[config.mk]
export PLATFORM = ihp-sg13g2
export DESIGN_NAME = ccsds_packet_parser
export DESIGN_NICKNAME = d
export VERILOG_FILES = /design/src/rtl/ccsds_packet_parser.sv
export SDC_FILE = /design/constraint.sdc
export NUM_CORES = 1
export LEC_CHECK = 0
export BUFFER_PORTS_ARGS = -buffer_cell sg13g2_buf_1
export CAP_MARGIN = 20
export CORE_UTILIZATION = 48
export CTS_CLUSTER_DIAMETER = 80
export DETAILED_ROUTE_END_ITERATION = 6
export GPL_ROUTABILITY_DRIVEN = 0
export PLACE_DENSITY_LB_ADDON = 0.12
export SETUP_SLACK_MARGIN = 0.15
export SKIP_LAST_GASP = 1
export SYNTH_ARGS = -nofsm -noshare
export SYNTH_HDL_FRONTEND = slang
export SYNTH_SLANG_ARGS = --single-unit
[constraint.sdc]
create_clock -name clk -period 2.95 [get_ports clk]
set_input_delay 0.295 -clock clk [delete_from_list [all_inputs] [get_ports clk]]
set_output_delay 0.295 -clock clk [all_outputs]
set_load 0.005 [all_outputs]
[src/rtl/ccsds_packet_parser.sv]
// CCSDS primary-header parser: decodes the two-word header, filters packets by
// APID, flags version/length/sequence errors and forwards payload words with a
// last marker and a delivered-packet counter.
module ccsds_packet_parser #(
  parameter int          DATA_W     = 32,
  parameter int          MAX_WORDS  = 1024,
  parameter logic [10:0] APID_MASK  = 11'h000,
  parameter logic [10:0] APID_MATCH = 11'h000,
  parameter int          CNT_W      = 16
) (
  input  logic              clk,
  input  logic              reset,
  input  logic              datavalid,
  input  logic [DATA_W-1:0] data,
  output logic [DATA_W-1:0] packetdata,
  output logic              payload_valid,
  output logic              payload_last,
  output logic              hdr_valid,
  output logic [10:0]       apid,
  output logic              pkt_type,
  output logic              sec_hdr,
  output logic [1:0]        seq_flags,
  output logic [13:0]       seq_count,
  output logic              seq_err,
  output logic              len_err,
  output logic              ver_err,
  output logic              filt_drop,
  output logic [CNT_W-1:0]  pkt_cnt
);

  localparam int T = DATA_W - 1;

  typedef enum logic [1:0] {HDR0, HDR1, PAYLOAD, SKIP} state_t;

  state_t      state, state_nxt;
  logic [31:0] word0;
  logic [15:0] remain, remain_nxt;
  logic [15:0] len_field;
  logic [16:0] len_words;
  logic        seq_vld;
  logic [13:0] seq_last;
  logic        seq_gap;
  logic        word0_ld, accept, ver_nxt, len_nxt, filt_nxt, pay_nxt, last_nxt;

  // word0 is held as its top 32 bits: [31:29] version, [28] type, [27] sec_hdr,
  // [26:16] APID, [15:14] seq flags, [13:0] seq count.
  assign len_field = data[T -: 16];
  assign len_words = {1'b0, len_field} + 17'd1;
  assign seq_gap   = seq_vld && (word0[13:0] != seq_last + 14'd1);

  // State register and remaining-word counter (counts down to the final word)
  always_ff @(posedge clk) begin
    if (reset) begin
      state  <= HDR0;
      remain <= '0;
    end else begin
      state  <= state_nxt;
      remain <= remain_nxt;
    end
  end

  // Next-state decode and per-word pulse generation; idle cycles change nothing
  always_comb begin
    state_nxt  = state;
    remain_nxt = remain;
    word0_ld   = 1'b0;
    accept     = 1'b0;
    ver_nxt    = 1'b0;
    len_nxt    = 1'b0;
    filt_nxt   = 1'b0;
    pay_nxt    = 1'b0;
    last_nxt   = 1'b0;
    if (datavalid) begin
      case (state)
        HDR0: begin
          word0_ld  = 1'b1;
          state_nxt = HDR1;
        end
        HDR1: begin
          remain_nxt = len_field;
          if (word0[31:29] != 3'd0) begin
            ver_nxt   = 1'b1;
            state_nxt = SKIP;
          end else if (int'({15'd0, len_words}) > MAX_WORDS) begin
            len_nxt   = 1'b1;
            state_nxt = SKIP;
          end else if ((word0[26:16] & APID_MASK) != APID_MATCH) begin
            filt_nxt  = 1'b1;
            state_nxt = SKIP;
          end else begin
            accept    = 1'b1;
            state_nxt = PAYLOAD;
          end
        end
        PAYLOAD: begin
          pay_nxt = 1'b1;
          if (remain == 16'd0) begin
            last_nxt  = 1'b1;
            state_nxt = HDR0;
          end else begin
            remain_nxt = remain - 16'd1;
          end
        end
        SKIP: begin
          if (remain == 16'd0) state_nxt = HDR0;
          else                 remain_nxt = remain - 16'd1;
        end
        default: state_nxt = HDR0;
      endcase
    end
  end

  // Header word 0 capture
  always_ff @(posedge clk) begin
    if (word0_ld) word0 <= data[T -: 32];
  end

  // Registered outputs, sequence store and delivered-packet counter
  always_ff @(posedge clk) begin
    if (reset) begin
      packetdata    <= '0;
      payload_valid <= 1'b0;
      payload_last  <= 1'b0;
      hdr_valid     <= 1'b0;
      apid          <= '0;
      pkt_type      <= 1'b0;
      sec_hdr       <= 1'b0;
      seq_flags     <= '0;
      seq_count     <= '0;
      seq_err       <= 1'b0;
      len_err       <= 1'b0;
      ver_err       <= 1'b0;
      filt_drop     <= 1'b0;
      pkt_cnt       <= '0;
      seq_vld       <= 1'b0;
      seq_last      <= '0;
    end else begin
      payload_valid <= pay_nxt;
      payload_last  <= last_nxt;
      hdr_valid     <= accept;
      seq_err       <= accept & seq_gap;
      len_err       <= len_nxt;
      ver_err       <= ver_nxt;
      filt_drop     <= filt_nxt;
      if (pay_nxt) packetdata <= data;
      if (accept) begin
        apid      <= word0[26:16];
        pkt_type  <= word0[28];
        sec_hdr   <= word0[27];
        seq_flags <= word0[15:14];
        seq_count <= word0[13:0];
        seq_last  <= word0[13:0];
        seq_vld   <= 1'b1;
      end
      if (last_nxt && (pkt_cnt != {CNT_W{1'b1}})) pkt_cnt <= pkt_cnt + CNT_W'(1);
    end
  end

endmodule

* Word-level counts from Yosys, hierarchy flattened
Index checks and enable logic that the tools add are counted.
** Word-level totals
- Flip-flop bits (word level) :: 134
- Output and inout bits :: 84
- Word-level logic and storage cells :: 62
** Operators by class
- Add/sub/neg operators :: 4
- Order comparisons :: 1
- Equality and inequality tests :: 7
- Multiplexer cells :: 19
- Bitwise logic cells :: 3
- Reduce and logical (&&, ||, !) cells :: 11
** Operators with widths (count)
- $pmux W16 S2 :: 1
- $add A16 B1 Y17 const B :: 1
- $gt A17 B11 Y1 const B :: 1
- $add A16 B1 Y16 const B :: 1
- $logic_not A16 Y1 :: 1
- $mux W16 :: 1
- $ne A16 B16 Y1 const B :: 1
- $sub A16 B1 Y16 const B :: 1
- $mux W1 :: 15
- $add A14 B1 Y14 const B :: 1
- $ne A14 B14 Y1 :: 1
- $pmux W2 S3 :: 1
- $eq A2 B2 Y1 const B :: 2
- $reduce_or A4 Y1 :: 1
- $reduce_and A3 Y1 :: 1
- $reduce_bool A3 Y1 :: 1
- $reduce_or A3 Y1 :: 1
- $eq A2 B1 Y1 const B :: 1
- $logic_and A1 B1 Y1 :: 2
- $logic_not A2 Y1 :: 1
- $mux W2 :: 1
- $ne A2 B1 Y1 const B :: 1
- $ne A2 B2 Y1 const B :: 1
- $not A1 Y1 :: 2
- 4 further kinds :: 4

* Longest topological paths before layout
Gate-level depths: netlist of the first run.
- Word-level depth :: 7
- Mapped depth :: 10
- Depth with buffers taken out :: 7

* Least setup slack after synthesis of the first run
Ideal clock, no wire load.
- Path type :: register to register
- Start point :: register remain[0]
- End point :: register pkt_cnt[13]
- Library setup time :: 0.120 ns
- Arrival time :: 1.341 ns
- Required time :: 2.830 ns
- Setup slack :: 1.489 ns
- Cell stages (with the launch flop) :: 10
- Path buffers :: 2
- Cells stage by stage :: dfrbpq_1 -> buf_16 -> nor4_2 -> nand4_1 -> buf_4 -> or3_2 -> nor3_2 -> nand4_1 -> xor2_1 -> nor2_2
** Between the ends
- Word-level cells in the longest chain between the ends :: 5
** Ends and longest elaborated chain
- start, declared :: RTL line 37 : logic [15:0] remain, remain_nxt;
- start signal, assigned :: RTL line 58 : remain <= remain_nxt;
- $logic_not A16 Y1 :: RTL line 97 : if (remain == 16'd0) begin
- $mux W1 :: RTL line 97
- $mux W1 :: RTL line 74 : case (state)
- $mux W1 :: RTL line 73 : if (datavalid) begin
- $logic_and A1 B1 Y1 :: RTL line 155 : if (last_nxt && (pkt_cnt != {CNT_W{1'b1}})) pkt_cnt <= pkt_cnt + CNT_W'(1);
- end signal, assigned :: RTL line 155
- end, declared :: RTL line 28 : output logic [CNT_W-1:0] pkt_cnt
No other way between the ends.
A chain may end at the register's enable or synchronous reset.

* Worst setup path in the final report of the first run
- Start point :: register remain[0]
- End point :: register pkt_cnt[5]
Same word-level chain as after synthesis.

==> results.md, run 1 <==
* Status: finished, violations left
* Failing checks: fanout limit
* Final instance area at between 10000 and 15000 um^2
* Synth unique cells at 38
* Number of buffers added on ports at 117
* Compound-Gate Fraction of Synth Area at 0.105
* Critical path peak fanout at 8
* Drt initial violations at 280
* GRT Total Usage at 0.0864
* Commonest cells in the netlist: nand2_1 (137), dfrbpq_1 (134), a21oi_1 (80), nor2_1 (48), mux2_1 (40)
* TritonCTS buffer count at 49
* Simple-gate share of the synthesized area at 0.197
* Die height at 191 um
* Chip width at 191 um
* Placed Cells at 920
* Unrepaired setup endpoints after global routing: false
* Slowest cell delay on critical path at about 0.41 ns
* Maximum VDD drop at 8620 uV
* Worst hold-check path type: in -> reg
* Max-slew violations at 0
* Largest family of logic cells by synthesized area: simple AND/OR/NAND/NOR gates
* Initial antenna violation count at 0
* CP Launch Type: register
* Setup Skew at around 0.0066 ns
* Worst-margin pin slew at 0.440 ns
* Largest net degree at the start of global routing at 17
* Most common cell in the netlist: nand2_1
* Layout area overhead at 28.5%
* Net Switching at 0.926 mW
* Syn Inst Count at approximately 670
* Detailed Place HPWL at 17800 um
* Final instance count without filler cells at 975
* Inserted Diodes at 0
* CTS tree: built
* CTS root buffer: buf_8
* Main flop type after synthesis: dfrbpq_1
* Yosys warns at 1
* WL final at about 23000 um
* Maximum clock frequency at 0.488 GHz
* Comb power frac at 0.072
* Sequential fraction of the synthesis area at 0.564
* Share of layout cells above drive strength 1 at 0.0636
* Vias at 5313
* Total core area at 23400 um^2
* Total power draw at 5.31 mW
* Cell leakage power at 609 nW
* Net Sw Frac at 0.174
* Vias in the first global route at around 5600
* CP bufs+invs at 1
* Antenna Nets Post-Route at 0
* Fraction of post-synthesis cell area in the top cell type by area at 0.564
* Worst-skew pair later-pin latency at ~0.36 ns
* Tapcells at 0
* Longest Clk Path Bufs at 3
* I/O pin count at roughly 120
* Critical path class: reg -> reg
* GRT overflow at 0
* Mux share of post-synthesis cell area at 0.0624
* Internal Pwr Total at 4.39 mW
* Post-layout nets at 1006
* Pre-Repair DR Iteration Count at 4
* Setup TNS at 0 ns
* Synth Register Bits at 134
* # rows at 40
* # DRC at 0
* Filler cell count at 1211
* Critical Path Slowest Stage Cell: nand4_1
* Drt wl/cell at 23.5 um
* Post-cts hold buffer count at 0
* Xor-xnor portion of the synthesized cell area at 0.0274
* First-pass GRT wire length at 36600 um
* Endpoints failing hold at 0
* Die area at 36400 um^2
* Setup-failing EPs final at 0
* Worst Path Arrival at 2.29 ns
* Final min period at 2.05 ns
* Starting Density at 0.496
* PD cells at 355 nW/um^2
* WP data required at 3.19 ns
* Number of H-tree levels at 5
* Crit. End Element: register
* # Max-Cap Violations at 0
* Synth area leaders: dfrbpq_1 (56%), nand2_1 (8.5%), a21oi_1 (6.2%)
* Post-Syn Area per Cell at about 17 um^2
* Post-CTS sizing at 0
* Clock-pin slew on the worst setup and hold paths at around 0.02 ns
* Area post-placement at 13400 um^2
* Synthesized area at 11600 um^2
* Tcrit/Tclk final at 0.694
* Routed vias/inst at 5.45
* Core Util, Final at 0.638
* Cell family with the largest share of critical-path delay: simple AND/OR/NAND/NOR gates
* Synth area leader: dfrbpq_1
* Sequential power share at 0.502
* Post-CTS Setup Bufs at 0
* Clock network fraction of total power at 0.426
* Slew HR at 0.825
* Clk sinks at 134
* CP Cell Sequence: nor4_2 -> nand4_1 -> nor4_1 -> o21ai_1 -> buf_1 -> nor3_1 -> xnor2_1 -> nor2_1
* Max-fanout violation count at 1
==> metrics by stage <==
step	hold slack [ns]	setup slack, ns
6_report	0.112	0.902
5_1_grt	0.0906	0.598
3_5_place_dp	0.281	0.864
3_3_place_gp	0.284	0.967
4_1_cts	0.0867	0.868
2_1_floorplan	0.256	1.49
==> final timing paths <==
| kind | startpoint | endpoint | slack (ns) | depth (start not counted) |
|---|---|---|---|---|
| setup / recovery | remain[0]$_SDFFE_PP0P_ | pkt_cnt[5]$_SDFFE_PP0P_ | 0.90 | 8 |
| setup reg to reg | remain[0]$_SDFFE_PP0P_ | pkt_cnt[5]$_SDFFE_PP0P_ | 0.90 | 8 |
| hold / removal | data[5] | packetdata[5]$_SDFFE_PP0P_ | 0.11 | 3 |
| hold reg to reg | packetdata[5]$_SDFFE_PP0P_ | packetdata[5]$_SDFFE_PP0P_ | 0.29 | 2 |
==> power by group through the flow <==
stage,sequential (mW),combinational [mW],clock [mW]
after floorplan,2.66,0.305,0
after CTS,2.67,0.380,2.29
after detailed placement,2.68,0.377,0
after global placement,2.68,0.366,0
final,2.67,0.382,2.27
after global routing,2.68,0.428,2.38
==> metal layers <==
metal	routed length [um]	part of all wire	vias to the layer above	GRT usage
Metal1	-	-	2834	-
Metal4	606	0.026	0	0.000858
Metal5	0	0	-	0
Metal3	10200	0.45	102	0.139
Metal2	12100	0.53	2377	0.213
==> sequential cells by signal, indices dropped and copies added (netlist names), 2 cells and up <==
| name | cells |
|---|---|
| apid | 11 |
| packetdata | 32 |
| pkt_cnt | 16 |
| remain | 16 |
| seq_flags | 2 |
| seq_last | 14 |
| state | 2 |
| word0 | 32 |
==> worst register-to-register path, stage by stage (launching register included) <==
cell	delay (ns)
dfrbpq_1	0.23
nor4_2	0.24
nand4_1	0.41
nor4_1	0.38
o21ai_1	0.18
buf_1	0.20
nor3_1	0.13
xnor2_1	0.12
nor2_1	0.05
==> layout make-up <==
| cell class | count | area [um^2] | area share |
|---|---|---|---|
| repair buffers | 166 | 1200 | 0.0806 |
| tie cells | 135 | 980 | 0.0655 |
| clock buffers | 49 | 1500 | 0.101 |
| flip-flops and latches | 134 | 6560 | 0.439 |
| inverters | 20 | 109 | 0.00728 |
| multi-input cells | 465 | 4550 | 0.305 |
| clock inverters | 6 | 32.7 | 0.00218 |
==> cells in the final DEF, fill, tap and decap left out <==
master,count
or4_2,1
tielo,1
buf_8,33
nor3_1,18
or3_2,1
buf_1,166
or2_1,6
nand3_1,10
nor4_1,3
nor2b_1,9
a21oi_2,1
inv_1,26
nor4_2,3
or4_1,1
tiehi,134
mux2_1,40
buf_16,16
dfrbpq_1,134
and3_1,3
a22oi_1,16
a21oi_1,80
xor2_1,4
or2_2,1
a21o_1,2
nand3b_1,2
nand4_1,11
nor2b_2,1
nor3_2,4
nand2_1,137
nand2b_1,12
nor2_1,48
a221oi_1,1
xnor2_1,18
o21ai_1,29
nor2_2,1
and4_1,1
and2_1,1
==> cells by family after synthesis <==
family | Yosys count
xor gates and xnor gates | 22
other | 2
AOI/OAI and AO/OA | 129
and+or+nand+nor | 274
buffers and inverters | 65
DFF | 134
muxes | 40
Power figures use the tool's default switching activity.
==> run 2, diff against run 1 <==
==> constraint.sdc (replaced) <==
create_clock -name clk -period 2 [get_ports clk]
set_input_delay 0.2 -clock clk [delete_from_list [all_inputs] [get_ports clk]]
set_output_delay 0.2 -clock clk [all_outputs]
set_load 0.005 [all_outputs]
==> results.md, run 2 (synthesis results as in run 1) <==
* Initial antenna violation count at 0 (unchanged)
* GR Metal4 Demand/Resource at 0.000613 (was 0.000858)
* Detailed Place HPWL at 17800 um (about the same)
* Failing checks: fanout limit (unchanged)
* Starting Density at 0.496 (unchanged)
* Number of H-tree levels at 5 (unchanged)
* Most Crowded Layer GR: Metal2 (unchanged)
* Pre-Repair DR Iteration Count at 4 (unchanged)
* Antenna Nets Post-Route at 0 (unchanged)
* Maximum clock frequency at 0.562 GHz (was 0.488 GHz)
* Drt wl/cell at 23.4 um (was 23.5 um)
* Inserted Diodes at 0 (unchanged)
* Status: finished, violations left (unchanged)
* Chip width at 191 um (unchanged)
* Drt initial violations at 250 (was 280)
* CP Launch Type: register (unchanged)
* Metal2 wire length at 12500 um (was 12100 um)
* Placed Cells at 928 (was 920)
* Crit. End Element: register (unchanged)
* Cell family with the largest share of critical-path delay: simple AND/OR/NAND/NOR gates (unchanged)
* PD cells at 522 nW/um^2 (was 355 nW/um^2)
* Cell leakage power at 610 nW (was 609 nW)
* Worst hold-check path type: in -> reg (unchanged)
* Worst-skew pair later-pin latency at 0.37 ns (was 0.36 ns)
* CP Cell Sequence: nor4_2 -> nand4_1 -> buf_1 -> nor4_2 -> o21ai_1 -> buf_1 -> nor2_1 -> xnor2_1 -> nor2_1 (was nor4_2 -> nand4_1 -> nor4_1 -> o21ai_1 -> buf_1 -> nor3_1 -> xnor2_1 -> nor2_1)
* Final min period at 1.78 ns (was 2.05 ns)
* Number of buffers added on ports at 117 (unchanged)
* Metal4 Wirelength at 420 um (was 606 um)
* Max-fanout violation count at 1 (unchanged)
* # Max-Cap Violations at 0 (unchanged)
* Vias in the first global route at 5563 (was 5649)
* Layout area overhead at 29.5% (was 28.5%)
* Setup-failing EPs final at 0 (unchanged)
* Clk sinks at 134 (unchanged)
* GRT overflow at 0 (unchanged)
* Area post-placement at 13500 um^2 (was 13400 um^2)
* Unrepaired setup endpoints after global routing: false (unchanged)
* TritonCTS buffer count at 49 (unchanged)
* Total power draw at 7.87 mW (was 5.31 mW)
* Worst Path Arrival at 2.02 ns (was 2.29 ns)
* Metal2 Use GR at 0.221 (was 0.213)
* CTS tree: built (unchanged)
* Endpoints failing hold at 0 (unchanged)
* Die height at 191 um (unchanged)
* Metal3 WL post-DR at 10200 um (about the same)
* Slowest cell delay on critical path at 0.26 ns (was 0.41 ns)
* Tapcells at 0 (unchanged)
* # rows at 40 (unchanged)
* Die area at 36400 um^2 (unchanged)
* Setup TNS at 0 ns (unchanged)
* Longest Clk Path Bufs at 3 (unchanged)
* CP bufs+invs at 2 (was 1)
* Critical path peak fanout at 7 (was 8)
* Critical path class: reg -> reg (unchanged)
* Setup Skew at 0.00494 ns (was 0.00657 ns)
* Worst-margin pin slew at 0.394 ns (was 0.440 ns)
* Vias at 5321 (was 5313)
* # DRC at 0 (unchanged)
* Slew HR at 0.843 (was 0.825)
* Most common cell after layout, fill and taps aside: buf_1 (unchanged)
* CTS root buffer: buf_8 (unchanged)
* Clock-pin slew on the worst setup and hold paths at 0.02 ns (about the same)
* Final instance count without filler cells at 988 (was 975)
* Filler cell count at 1172 (was 1211)
* Final instance area at 15100 um^2 (was 14900 um^2)
* First-pass GRT wire length at 36600 um (about the same)
* Commonest cells after routing, fill and taps aside: buf_1 (176), nand2_1 (137), dfrbpq_1 (134), tiehi (134), a21oi_1 (80) (was buf_1 (166), nand2_1 (137), dfrbpq_1 (134), tiehi (134), a21oi_1 (80))
* Total core area at 23400 um^2 (unchanged)
* Largest net degree at the start of global routing at 17 (unchanged)
* Maximum VDD drop at 4490 uV (was 8620 uV)
* Tcrit/Tclk final at 0.889 (was 0.694)
* I/O pin count at 119 (unchanged)
* Routed vias/inst at 5.39 (was 5.45)
* WP data required at 2.25 ns (was 3.19 ns)
* Largest regs: packetdata (32), word0 (32) (unchanged)
* Post-layout nets at 1019 (was 1006)
* WL final at 23200 um (was 22900 um)
* Share of layout cells above drive strength 1 at 0.0648 (was 0.0636)
* GRT Total Usage at 0.0872 (was 0.0864)
* Metal3 GRT Util at 0.136 (was 0.139)
* Max-slew violations at 0 (unchanged)
* Critical Path Slowest Stage Cell: nor4_2 (was nand4_1)
-- run 2: cell count changes in the layout (fill, tap and decap cells not counted), sizes merged --
cell | previous run | this run
buf | 215 | 226
dlygate4sd3 | 0 | 2
-- run 2: where the power goes --
| group | internal [mW] | switching, mW |
|---|---|---|
| combinational | 0.264 | 0.313 |
| sequential | 3.84 | 0.0871 |
| clock | 2.38 | 0.987 |
| total | 6.48 | 1.39 |
-- run 2: per-stage QoR --
stage               setup WS (ns)  hold slack, ns   util
floorplan                   0.539           0.256      -
global placement            0.222           0.283  0.575
detailed placement          0.169           0.290  0.575
CTS                         0.168         0.00301  0.642
global route                0.119         0.00545  0.643
finish                      0.222          0.0203  0.643
-- run 2: layout make-up --
| cell class | instances | area (um^2) | share of cell area |
|---|---|---|---|
| Clock buffer | 49 | 1500 | 0.0998 |
| Clock inverter | 6 | 32.7 | 0.00217 |
| Timing Repair Buffer | 179 | 1320 | 0.0875 |
| Tie cell | 135 | 980 | 0.0650 |
| Inverter | 20 | 109 | 0.00722 |
| Multi-Input combinational cell | 465 | 4570 | 0.303 |
| Sequential cell | 134 | 6560 | 0.435 |
-- run 2: routing by layer --
layer   part of all wire  vias up
Metal1                 -     2860
Metal5                 0        -
Metal3              0.44       74
Metal4             0.018        0
Metal2              0.54     2387
-- run 2: timing repair --
item	4_1_cts	5_1_grt
endpoints found under the hold margin	2	0
hold buffers	2	0
setup endpoints to repair	0	13
setup buffers	0	3
resized for setup	0	1
-- run 2: path summary, 6_finish.rpt --
kind | from | endpoint | slack, ns | depth (start not counted)
setup / recovery | remain[1]$_SDFFE_PP0P_ | pkt_cnt[3]$_SDFFE_PP0P_ | 0.22 | 9
setup reg to reg | remain[1]$_SDFFE_PP0P_ | pkt_cnt[3]$_SDFFE_PP0P_ | 0.22 | 9
hold reg to reg | packetdata[8]$_SDFFE_PP0P_ | packetdata[8]$_SDFFE_PP0P_ | 0.29 | 2
hold / removal | data[8] | packetdata[8]$_SDFFE_PP0P_ | 0.02 | 3
-- run 2: worst register-to-register path, stage by stage (launching register included) --
cell and delay [ns]:
dfrbpq_1 0.21, nor4_2 0.26, nand4_1 0.21, buf_1 0.12, nor4_2 0.20, o21ai_1 0.25
buf_1 0.17, nor2_1 0.10, xnor2_1 0.11, nor2_1 0.04
